### src/rtl/gf2m163_reduce_seq.sv
// rtl/gf2m163_reduce_seq.sv - sequential reduction of a 326-bit carry-less product modulo x^163+x^7+x^6+x^3+1
module gf2m163_reduce_seq #(
    parameter int FOLD_W = 41
) (
    input  logic         clk,
    input  logic         rst,
    input  logic         in_valid,
    output logic         in_ready,
    input  logic [325:0] c_in,
    output logic         out_valid,
    input  logic         out_ready,
    output logic [162:0] r_out,
    output logic         busy
);

    localparam int N_FOLD = (163 + FOLD_W - 1) / FOLD_W;
    localparam int CW     = $clog2(N_FOLD + 1);

    typedef enum logic [1:0] {
        IDLE = 2'd0,
        FOLD = 2'd1,
        DONE = 2'd2
    } state_t;

    state_t         state;
    state_t         next_state;
    logic [325:0]   acc;
    logic [325:0]   mask;
    logic [325:0]   win;
    logic [325:0]   acc_fold;
    logic [8:0]     top;
    logic [8:0]     lo;
    logic [8:0]     top_dec;
    logic [CW-1:0]  cnt;
    logic           last_fold;

    assign last_fold = (cnt == CW'(N_FOLD - 1));

    // Bits at or above top are already zero, so the window is simply every bit from lo upward.
    // Its contributions land at or below top-157, strictly beneath lo, so one parallel XOR suffices.
    always_comb begin
        top_dec  = top - 9'(FOLD_W);
        lo       = (top_dec > 9'd163) ? top_dec : 9'd163;
        mask     = {326{1'b1}} << lo;
        win      = acc & mask;
        acc_fold = (acc & ~mask) ^ (win >> 163) ^ (win >> 160) ^ (win >> 157) ^ (win >> 156);
    end

    always_ff @(posedge clk or negedge rst) begin
        if (!rst) begin
            state <= IDLE;
        end else begin
            state <= next_state;
        end
    end

    always_comb begin
        next_state = state;
        case (state)
            IDLE:    if (in_valid) next_state = FOLD;
            FOLD:    if (last_fold) next_state = DONE;
            DONE:    if (out_ready) next_state = IDLE;
            default: next_state = IDLE;
        endcase
    end

    always_comb begin
        in_ready  = (state == IDLE);
        out_valid = (state == DONE);
        busy      = (state == FOLD) || (state == DONE);
        r_out     = (state == DONE) ? acc[162:0] : '0;
    end

    always_ff @(posedge clk or negedge rst) begin
        if (!rst) begin
            acc <= '0;
            cnt <= '0;
            top <= 9'd326;
        end else begin
            case (state)
                IDLE: begin
                    if (in_valid) begin
                        acc <= c_in;
                        cnt <= '0;
                        top <= 9'd326;
                    end
                end
                FOLD: begin
                    acc <= acc_fold;
                    top <= lo;
                    cnt <= cnt + CW'(1);
                end
                default: ;
            endcase
        end
    end

endmodule

### config.mk
export PLATFORM = ihp-sg13g2
export DESIGN_NAME = gf2m163_reduce_seq
export DESIGN_NICKNAME = d
export VERILOG_FILES = /design/src/rtl/gf2m163_reduce_seq.sv
export SDC_FILE = /design/constraint.sdc
export NUM_CORES = 1
export LEC_CHECK = 0
export BUFFER_PORTS_ARGS = -buffer_cell sg13g2_buf_2
export CORE_AREA = 22 22 262 503
export CTS_CLUSTER_DIAMETER = 30
export DETAILED_ROUTE_END_ITERATION = 10
export DIE_AREA = 0 0 284 525
export PLACE_DENSITY = 0.61
export SLEW_MARGIN = 20
export SYNTH_ARGS = -nofsm -noshare
export SYNTH_HDL_FRONTEND = slang
export SYNTH_SLANG_ARGS = --single-unit
export TNS_END_PERCENT = 100
### constraint.sdc
create_clock -name clk -period 5.8 [get_ports clk]
set_clock_uncertainty 0.05 [all_clocks]
set_input_delay 0.29 -clock clk [delete_from_list [all_inputs] [get_ports clk]]
set_output_delay 0.29 -clock clk [all_outputs]
set_load 0.01 [all_outputs]
After elaboration in Yosys (flattened, before gate mapping). Index checks and enable logic that the tools add are counted.

Output and inout port bits: 166. Bits in latches: 0. Input port bits: 330. Word-level logic and storage cells: 38. Memories kept: 0. Memory bits (read-only): 0. RAM bits: 0. Register bits: 340.

Shift-type cells: 1. Bitwise logic cells: 7. Reduce and logical (&&, ||, !) cells: 5. $add $sub $neg: 2. Multiplexer cells: 12. Divide/modulo/power cells: 0. Equality and inequality tests: 6. Multipliers: 0. Magnitude comparators: 1.

Operators by type and width (count): $and 326x326->326 (2); $pmux 326 s2 (1); $mux 326 (1); $not 326->326 (1); $shl 326x9->326 const A (1); $xor 326x163->326 (1); $xor 326x166->326 (1); $xor 326x169->326 (1); $xor 326x170->326 (1); $mux 163 (1); $mux 9 (2); $pmux 9 s2 (1); $gt 9x8->1 const B (1); $sub 9x6->9 const B (1); $mux 2 (3); $pmux 2 s3 (1); $pmux 3 s2 (1); $ne 2x2->1 const B (2); $add 3x1->3 const B (1); $eq 3x2->1 const B (1); $mux 3 (1); $reduce_and 3->1 (1); $eq 2x1->1 const B (1); $eq 2x2->1 const B (1); other kinds (5) (5).

Depth between registers and ports, before layout. Gate-level depths: netlist (run 1).

Depth in word-level cells: 11. Mapped depth: 17. Depth with buffers taken out: 9.

Worst setup path before layout (run 1). OpenSTA, ideal clock, no wires.

Path type: register to register. Start: register top[1]. End: register acc[42]. Data required time: 5.612 ns. Setup time: 0.138 ns. Path buffers: 6. Period minus slack after synthesis: 1.971 ns. Slack: 3.829 ns. Stages on the path, launching flop included: 16. Arrival time: 1.783 ns. Cells stage by stage: dfrbpq_1 buf_8 and2_1 buf_8 a21o_1 buf_8 a221oi_1 buf_4 buf_8 buf_8 nand2b_1 a221oi_1 nor4_1 xor2_1 mux2_1 a221oi_1.

Longest elaborated chain between the ends: 11. Elaborated cells on any way between the ends: 12. Classes of those cells: add/sub (1); order compare (1); shift (1); mux (2); bitwise (7).

Ends and longest elaborated chain: start: declaration (RTL line 31) `logic [8:0] top;`; start signal: assignment (RTL line 90) `top <= lo;`; $sub 9x6->9 (*) (RTL line 42) `top_dec = top - 9'(FOLD_W);`; $gt 9x8->1 (RTL line 43) `lo = (top_dec > 9'd163) ? top_dec : 9'd163;`; $mux 9 (*) (RTL line 43); $shl 326x9->326 (*) (RTL line 44) `mask = {326{1'b1}} << lo;`; $not 326->326 (RTL line 46) `acc_fold = (acc & ~mask) ^ (win >> 163) ^ (win >> 160) ^ (win >> 157) ^ (win >> 156);`; $and 326x326->326 (RTL line 46); $xor 326x163->326 (RTL line 46); $xor 326x166->326 (RTL line 46); $xor 326x169->326 (RTL line 46); $xor 326x170->326 (*) (RTL line 46); $pmux 326 s2 (*) (RTL line 80) `case (state)`; end signal: assignment (RTL line 83) `acc <= c_in;`; end signal: assignment (RTL line 89) `acc <= acc_fold;`; end: declaration (RTL line 27) `logic [325:0] acc;`.

Mark *: on every way between the ends. The rest lies on a longest branch, timed or not. A chain may end at the register's enable or synchronous reset.

Final worst setup path (run 1).
Start: register top[2]. End: register acc[101].

Same word-level chain as after synthesis.

==> results of run 1 <==
-- routing by layer --
layer | wire length (um) | vias to the layer above | GRT usage
Metal3 | 79000 | 1245 | 0.238
Metal5 | 391 | - | 0.000554
Metal1 | - | 13300 | -
Metal4 | 12400 | 42 | 0.0184
Metal2 | 66200 | 13100 | 0.287
-- cell families (layout without fill, tap and decap cells) --
kind of cell,after synthesis,in the layout,synth area share
compound gates,1034,1034,0.214
xor+xnor,516,516,0.153
buf+inv,629,1262,0.108
flops,340,340,0.341
mux,30,30,0.0112
simple gates,966,966,0.172
-- critical path, cell delays in order, from the launching register on --
cell	delay, ps
dfrbpq_1	250
nand3b_1	340
and2_1	180
a221oi_1	660
buf_1	290
buf_1	200
buf_1	220
buf_1	210
o21ai_1	170
nand3_1	150
xor2_1	140
xnor2_1	110
xnor2_1	120
a22oi_1	80
-- path summary, 6_finish.rpt --
kind	start	to	slack, ps
worst max register to register	top[2]	acc[101]	2490
max in group asynchronous	rst	acc[156]	4030
worst max-delay path	top[2]	acc[101]	2490
min in group asynchronous	rst	acc[79]	140
worst min register to register	acc[171]	acc[171]	240
worst min-delay path	out_ready	state[1]	80
-- metrics by stage --
step | power [mW] | hold slack [ps]
after floorplan | 12.2 | 219
after global placement | 14.2 | 230
after detailed placement | 14.3 | 239
after CTS | 18.8 | 5.85
final | 19.0 | 77.6
after global routing | 20.0 | 35.5
-- layout by cell type, fill, tap and decap left out, drive strengths merged, types with 66 or more instances in the layout --
master  instances
buf          1027
o21ai         464
xnor2         409
dfrbpq        340
a22oi         303
nand2         298
inv           235
and2          186
a21oi         159
nor2          143
xor2          107
nand3          70
a221oi         66
-- sequential cells by signal (all words and copies together), names as in the netlist --
name / flops
cnt: 3
state: 2
acc: 326
top: 9
-- final cells by class --
class	instances	area [um2]	area share
inverters	195	1060	0.0183
repair buffers	889	7350	0.126
clock buffers	138	5950	0.102
flip-flops and latches	340	16700	0.286
multi-input cells	2546	26900	0.462
clock inverters	40	278	0.00477
-- power breakdown --
group | total [mW] | internal (mW) | switching, mW
clock | 4.47 | 3.30 | 1.17
sequential | 5.48 | 4.85 | 0.624
combinational | 9.10 | 3.48 | 5.62
==> reports/results.tsv, run 1 <==
stage	metric	value	unit
min_path	holdPathStages	2	
global_routing	grt_pass1_vias	27900	
route	num_vias	27700	
clock_tree	hold_buffers	0	
synthesis	synth_top_cell_area_share	0.341	
min_path	min_path_type	in2reg	
die	die_area	149000	um2
placed_design	place_area	52000	um2
clock_tree	numCtsBuffers	100	
synthesis	yosysWarnings	1	
timing	maxSlewViolCount	0	
final_layout	fin_cells	4148	
clock_tree	clock_sinks	340	
pwr	total_leakage_power	3930	nW
placed_design	dpl.hpwl	130000	um
route	wirelength	158000	um
timing	setup_ws	2490	ps
synthesis	syn_area_per_cell	13.9	um2
final_layout	area_growth	19.2	%
synthesis	ys_types	39	
placed_design	dp_cells	3970	
timing	tightestPinTransition	812	ps
global_routing	antenna_found_initial	0	
setup_path	crit_required	5950	ps
timing	min_period_over_period	0.571	
clock_tree	clkTransAtPathRegs	20	ps
setup_path	crit_path_max_fanout	8	
synthesis	synth-main-ff-cell	dfrbpq_1	
final_layout	layout.nets	4402	
status	outcome	complete, but fails checks	
final_layout	antenna_cells	0	
synthesis	yosysSeqAreaShare	0.341	
status	violations	max-fanout violations	
pwr	vdd.ir_drop.worst	20.1	mV
die	die_h	525	um
synthesis	syn_area	48900	um2
job	drv_cap	0	
clock_tree	cts_tree	done	
global_routing	globalRoute.totalOverflow	0	
global_routing	grt_max_degree	17	
setup_path	crit_arrival	3470	ps
route	drt_iter0_drc	2170	
synthesis	synth_cells	3515	
timing	rsz0062_at_grt	false	
timing	setup_viol	0	
synthesis	synth_area_leaders	dfrbpq_1, xnor2_1, o21ai_1	
final_layout	num-fill-cells	6796	
global_routing	grt_first_pass_wirelength	223000	um
timing	fmax	302	MHz
route	first_pass_iters	5	
clock_tree	cts_buffer_depth	3	
final_layout	fin_util	0.506	
placed_design	place_ws	2580	ps
die	row_count	127	
setup_path	start_kind	flip-flop	
final_layout	drive_above_1_share	0.168	
pwr	p_per_area	327	nW/um2
clock_tree	cts_max_level	4	
route	drtAntennaViolNets	0	
route	drc_errors	0	
final_layout	finish.instance_area	58200	um2
timing	max_slew_margin	0.676	
route	wl_per_cell	38.1	um
die	core_area	115000	um2
die	die_w	284	um
setup_path	critical_path_class	reg2reg	
synthesis	synth_common_cells	o21ai_1, xnor2_1, dfrbpq_1	
synthesis	ys_ff_latch	340	
clock_tree	postCtsResizedCells	0	
clock_tree	postCtsSetupBuffers	0	
placed_design	globalplace.congestion	0.618	
synthesis	synth_most_common_cell	o21ai_1	
route	viasPerCell	6.67	
clock_tree	insertion_delay	330	ps
timing	drv_fanout	1	
timing	fin_tns_setup	0	ps
die	io-pin-count	496	
synthesis	synth.largest_area_cell	dfrbpq_1	
clock_tree	cts_root_buf	buf_16	
global_routing	grt_use_total	0.135	
timing	fin_crit	3310	ps
die	start_util	0.425	
setup_path	r2r_cells	13	
die	taps	0	
placed_design	numPortBuffers	495	
timing	hold_violations	0	
synthesis	synth_fp_nets	3845	
setup_path	end_kind	flip-flop	
Note: power is estimated with default switching activity, not from simulation.
==> inputs of run 2 (changes only) <==
PLACE_DENSITY = 0.64   (was 0.61)
clock period = 2.7 ns   (was 5.8 ns; I/O delays follow)
==> reports/results.tsv, run 2 (synthesized netlist as in run 1, its figures left out) <==
stage	metric	value	unit
setup_path	end_kind	flip-flop	
final_layout	largest_reg_flops	326	
timing	tightestPinTransition	628	ps
route	first_pass_iters	5	
die	core_area	115000	um2
die	start_util	0.425	
timing	fin_tns_setup	0	ps
timing	setup_viol	0	
clock_tree	cts_buffer_depth	3	
final_layout	finish.instance_area	64200	um2
die	row_count	127	
pwr	p_per_area	653	nW/um2
setup_path	worstSetupStartpoint	top[2]	
pwr	total_leakage_power	3740	nW
global_routing	globalRoute.totalOverflow	0	
timing	fmax	384	MHz
timing	min_period_over_period	0.964	
min_path	holdPathStages	4	
global_routing	grt_use_total	0.143	
route	num_vias	30000	
die	io-pin-count	496	
die	die_h	525	um
placed_design	dpl.hpwl	131000	um
setup_path	worst_r2r_endpoint	acc[42]	
timing	rsz0062_at_grt	true	
setup_path	r2r_setup_slack	100	ps
clock_tree	cts_root_buf	buf_16	
timing	maxSlewViolCount	0	
route	viasPerCell	6.60	
die	die_w	284	um
clock_tree	insertion_delay	330	ps
final_layout	num-fill-cells	6097	
placed_design	globalplace.congestion	0.654	
setup_path	r2r_cells	13	
final_layout	area_growth	31.5	%
timing	max_slew_margin	0.750	
timing	fin_hold_ws	53.7	ps
timing	fin_crit	2600	ps
final_layout	antenna_cells	0	
clock_tree	numCtsBuffers	99	
route	wl_per_cell	36.8	um
placed_design	place_area	52700	um2
setup_path	crit_path_max_fanout	8	
global_routing	grt_first_pass_wirelength	239000	um
pwr	p_total	41.9	mW
final_layout	layout_commonest_cell	buf_2	
setup_path	crit_arrival	2740	ps
setup_path	start_kind	flip-flop	
status	violations	max-fanout violations	
min_path	min_path_type	in2reg	
setup_path	r2r-start	top[2]	
die	taps	0	
pwr	vdd.ir_drop.worst	19.8	mV
global_routing	grt_max_degree	17	
route	drt_iter0_drc	2644	
setup_path	critical_path_class	reg2reg	
clock_tree	clock_sinks	340	
final_layout	layout.nets	4795	
final_layout	fin_cells	4539	
clock_tree	cts_tree	done	
route	drc_errors	0	
final_layout	reg_top3	acc x326, top x9, cnt x3	
final_layout	largest-register	acc	
clock_tree	clkTransAtPathRegs	20	ps
setup_path	crit_required	2840	ps
clock_tree	cts_max_level	4	
timing	drv_fanout	1	
placed_design	dp_cells	4047	
final_layout	drive_above_1_share	0.168	
die	die_area	149000	um2
global_routing	antenna_found_initial	0	
route	drtAntennaViolNets	0	
placed_design	numPortBuffers	495	
route	wirelength	167000	um
timing	hold_violations	0	
setup_path	crit_end	acc[42]	
status	outcome	complete, but fails checks	
global_routing	grt_pass1_vias	29900	
final_layout	final_cell_mix	buf_2, o21ai_1, buf_1	
job	drv_cap	0	
[run 2: cell types whose count changed in the layout (fill, tap and decap cells not counted), sizes merged]
cell         before   now
buf            1027  1111
dlygate4sd3       0   314
inv             235   228
[run 2: worst min path at each step]
stage	slack, ps	end	from
finish	50	acc[265]	c_in[265]
global route	4	acc[265]	c_in[265]
CTS	3	acc[265]	c_in[265]
detailed placement	240	acc[221]	acc[221]
global placement	230	acc[307]	acc[307]
floorplan	170	state[1]	out_ready
[run 2: final cells by class]
cell class	count	area (um2)	area share
multi-input cells	2546	26900	0.419
inverters	195	1060	0.0165
flip-flops and latches	340	16700	0.259
repair buffers	1283	13300	0.206
clock buffers	142	6070	0.0945
clock inverters	33	270	0.00421
[run 2: timing repair]
item	in CTS	in global routing
resized for setup	0	8
setup endpoints to repair	0	38
setup buffers	0	4
hold buffers	314	0
hold endpoints to repair	314	0
[run 2: report_power, final]
group          switching (mW)  internal, mW  total, mW
combinational            12.3          8.02       20.3
clock                    2.57          7.23       9.80
sequential               1.37          10.4       11.8
[run 2: layer usage]
metal	routed length (um)	track usage	up-vias	part of all wire
Metal1	-	-	14100	-
Metal2	71500	0.318	14300	0.43
Metal3	82200	0.248	1519	0.49
Metal4	13000	0.0125	47	0.078
Metal5	297	0.000208	-	0.0018
[run 2: worst max-delay path: stages (launching register included)]
cell and delay (ps):
dfrbpq_1 240, buf_2 170, nand2b_1 100, o21ai_1 100, a221oi_1 230, buf_1 210, buf_1 190, buf_1 120
nand2b_1 200, a221oi_1 120, nor4_1 280, xor2_1 190, mux2_1 190, a221oi_1 80
[run 2: through the flow]
stage,setup WS [ps],utilization
2_1_floorplan,729,-
3_3_place_gp,148,0.458
3_5_place_dp,135,0.458
4_1_cts,114,0.558
5_1_grt,-6.57,0.559
6_report,96.4,0.559
==> inputs of run 3 (changes only) <==
SETUP_SLACK_MARGIN = 0.1   (was not set)
==> reports/results.tsv, run 3 (synthesized netlist as in run 1, its figures left out) <==
stage	metric	value	unit
status	outcome	complete, but fails checks	
status	violations	max-fanout violations	
timing	fin_tns_setup	0	ps
final_layout	area_growth	32.2	%
die	core_area	115000	um2
timing	setup_viol	0	
final_layout	reg_top3	acc x326, top x9, cnt x3	
final_layout	antenna_cells	0	
placed_design	numPortBuffers	495	
route	num_vias	30200	
final_layout	finish.instance_area	64600	um2
timing	drv_fanout	1	
timing	min_period_over_period	0.936	
setup_path	crit_arrival	2680	ps
final_layout	seq_area	16700	um2
clock_tree	clock_sinks	340	
pwr	combPwrFrac	0.487	
clock_tree	cts_buffer_depth	3	
setup_path	crit_path_max_fanout	8	
timing	max_slew_margin	0.759	
setup_path	cpMostUsedCell	o21ai_1	
route	first_pass_iters	7	
min_path	min_path_type	in2reg	
die	die_area	149000	um2
pwr	total_leakage_power	3720	nW
die	start_util	0.425	
timing	fin_crit	2530	ps
global_routing	grt_pass1_vias	29900	
global_routing	grt_first_pass_wirelength	239000	um
setup_path	crit_required	2850	ps
final_layout	layout.nets	4821	
timing	hold_violations	0	
route	drc_errors	0	
placed_design	dpl.hpwl	131000	um
setup_path	path_buf_inv	2	
job	drv_cap	0	
setup_path	critical_path_class	reg2reg	
placed_design	place_area	52700	um2
final_layout	largest-register	acc	
pwr	p_per_area	652	nW/um2
route	viasPerCell	6.61	
setup_path	crit_path_top_delay_cell	o21ai_1	
clock_tree	cts_tree	done	
pwr	vdd.ir_drop.worst	19.8	mV
final_layout	layout_commonest_cell	buf_2	
clock_tree	insertion_delay	330	ps
timing	maxSlewViolCount	0	
pwr	internal_power	25.8	mW
final_layout	largest_reg_flops	326	
final_layout	drive_above_1_share	0.173	
pwr	clockPowerShare	0.233	
clock_tree	cts_max_level	4	
final_layout	num-fill-cells	6071	
final_layout	multi_input_area	27000	um2
die	die_h	525	um
global_routing	antenna_found_initial	0	
global_routing	grt_max_degree	17	
pwr	pwr-share-seq	0.280	
die	die_w	284	um
timing	tightestPinTransition	604	ps
timing	fmax	396	MHz
pwr	switchingPower	16.3	mW
setup_path	cpPeakStageDelay	490	ps
clock_tree	cts_root_buf	buf_16	
clock_tree	clkTransAtPathRegs	20	ps
setup_path	end_kind	flip-flop	
route	wl_per_cell	36.6	um
route	drtAntennaViolNets	0	
setup_path	crit_family	compound AO/OA/AOI/OAI gates	
die	taps	0	
route	wirelength	167000	um
final_layout	final_cell_mix	buf_2, o21ai_1, buf_1	
setup_path	r2r_setup_slack	170	ps
die	row_count	127	
setup_path	crit_chain	buf_2, nand2b_1, o21ai_1, a221oi_1, buf_2, o21ai_1, and2_1, o21ai_1, xor2_1, xnor2_1, a22oi_1	
global_routing	grt_use_total	0.143	
pwr	power.share.switching	0.388	
global_routing	globalRoute.totalOverflow	0	
die	io-pin-count	496	
setup_path	start_kind	flip-flop	
clock_tree	numCtsBuffers	99	
timing	rsz0062_at_grt	true	
placed_design	globalplace.congestion	0.654	
route	drt_iter0_drc	2553	
run 3: stage by stage:
step / hold WS (ps) / setup slack [ps] / std cells / utilization / power, mW
after floorplan: 167 / 729 / 3515 / - / 26.3
after global placement: 233 / 148 / 4047 / 0.458 / 30.8
after detailed placement: 235 / 135 / 4047 / 0.458 / 31.1
after CTS: 3.45 / 114 / 4536 / 0.558 / 41.3
after global routing: 3.57 / 82.1 / 4565 / 0.562 / 44.1
final: 52.8 / 172 / 4565 / 0.562 / 42.1
run 3: routing by layer:
metal   vias up  wire length (um)  global-route usage
Metal3     1604             82100               0.248
Metal1    14200                 -                   -
Metal5        -               364            0.000208
Metal2    14400             71500               0.318
Metal4       48             13100              0.0125
run 3: repair_timing:
item,4_1_cts,5_1_grt
setup endpoints to repair,0,120
hold buffers,314,0
hold endpoints to repair,314,0
gates resized for setup,0,25
setup buffers,0,29
run 3: worst paths after layout:
kind,from,endpoint,depth (start not counted)
worst max-delay path,top[2],acc[85],11
worst min-delay path,c_in[265],acc[265],4
worst max register to register,top[2],acc[85],11
worst min register to register,acc[221],acc[221],2
max in group asynchronous,rst,acc[22],5
min in group asynchronous,rst,acc[238],1
run 3: cell type report:
type                    count  area share
multi-input cells        2546       0.418
flip-flops and latches    340       0.258
repair buffers           1309       0.209
clock buffers             142      0.0940
inverters                 195      0.0165
clock inverters            33     0.00419
run 3: tightest hold or removal path, delay by kind of cell:
family / cells / cell delay, ps
AND/OR/NAND/NOR: 1 / 80
buffers and inverters: 1 / 70
AO/OA/AOI/OAI: 2 / 100
run 3: power groups by stage:
stage          logic [mW]  registers, mW  clock network (mW)
2_1_floorplan        15.2           11.1                   0
3_3_place_gp         19.0           11.7                   0
3_5_place_dp         19.3           11.8                   0
4_1_cts              19.8           11.7                9.74
5_1_grt              22.1           12.0                9.99
6_report             20.5           11.8                9.80
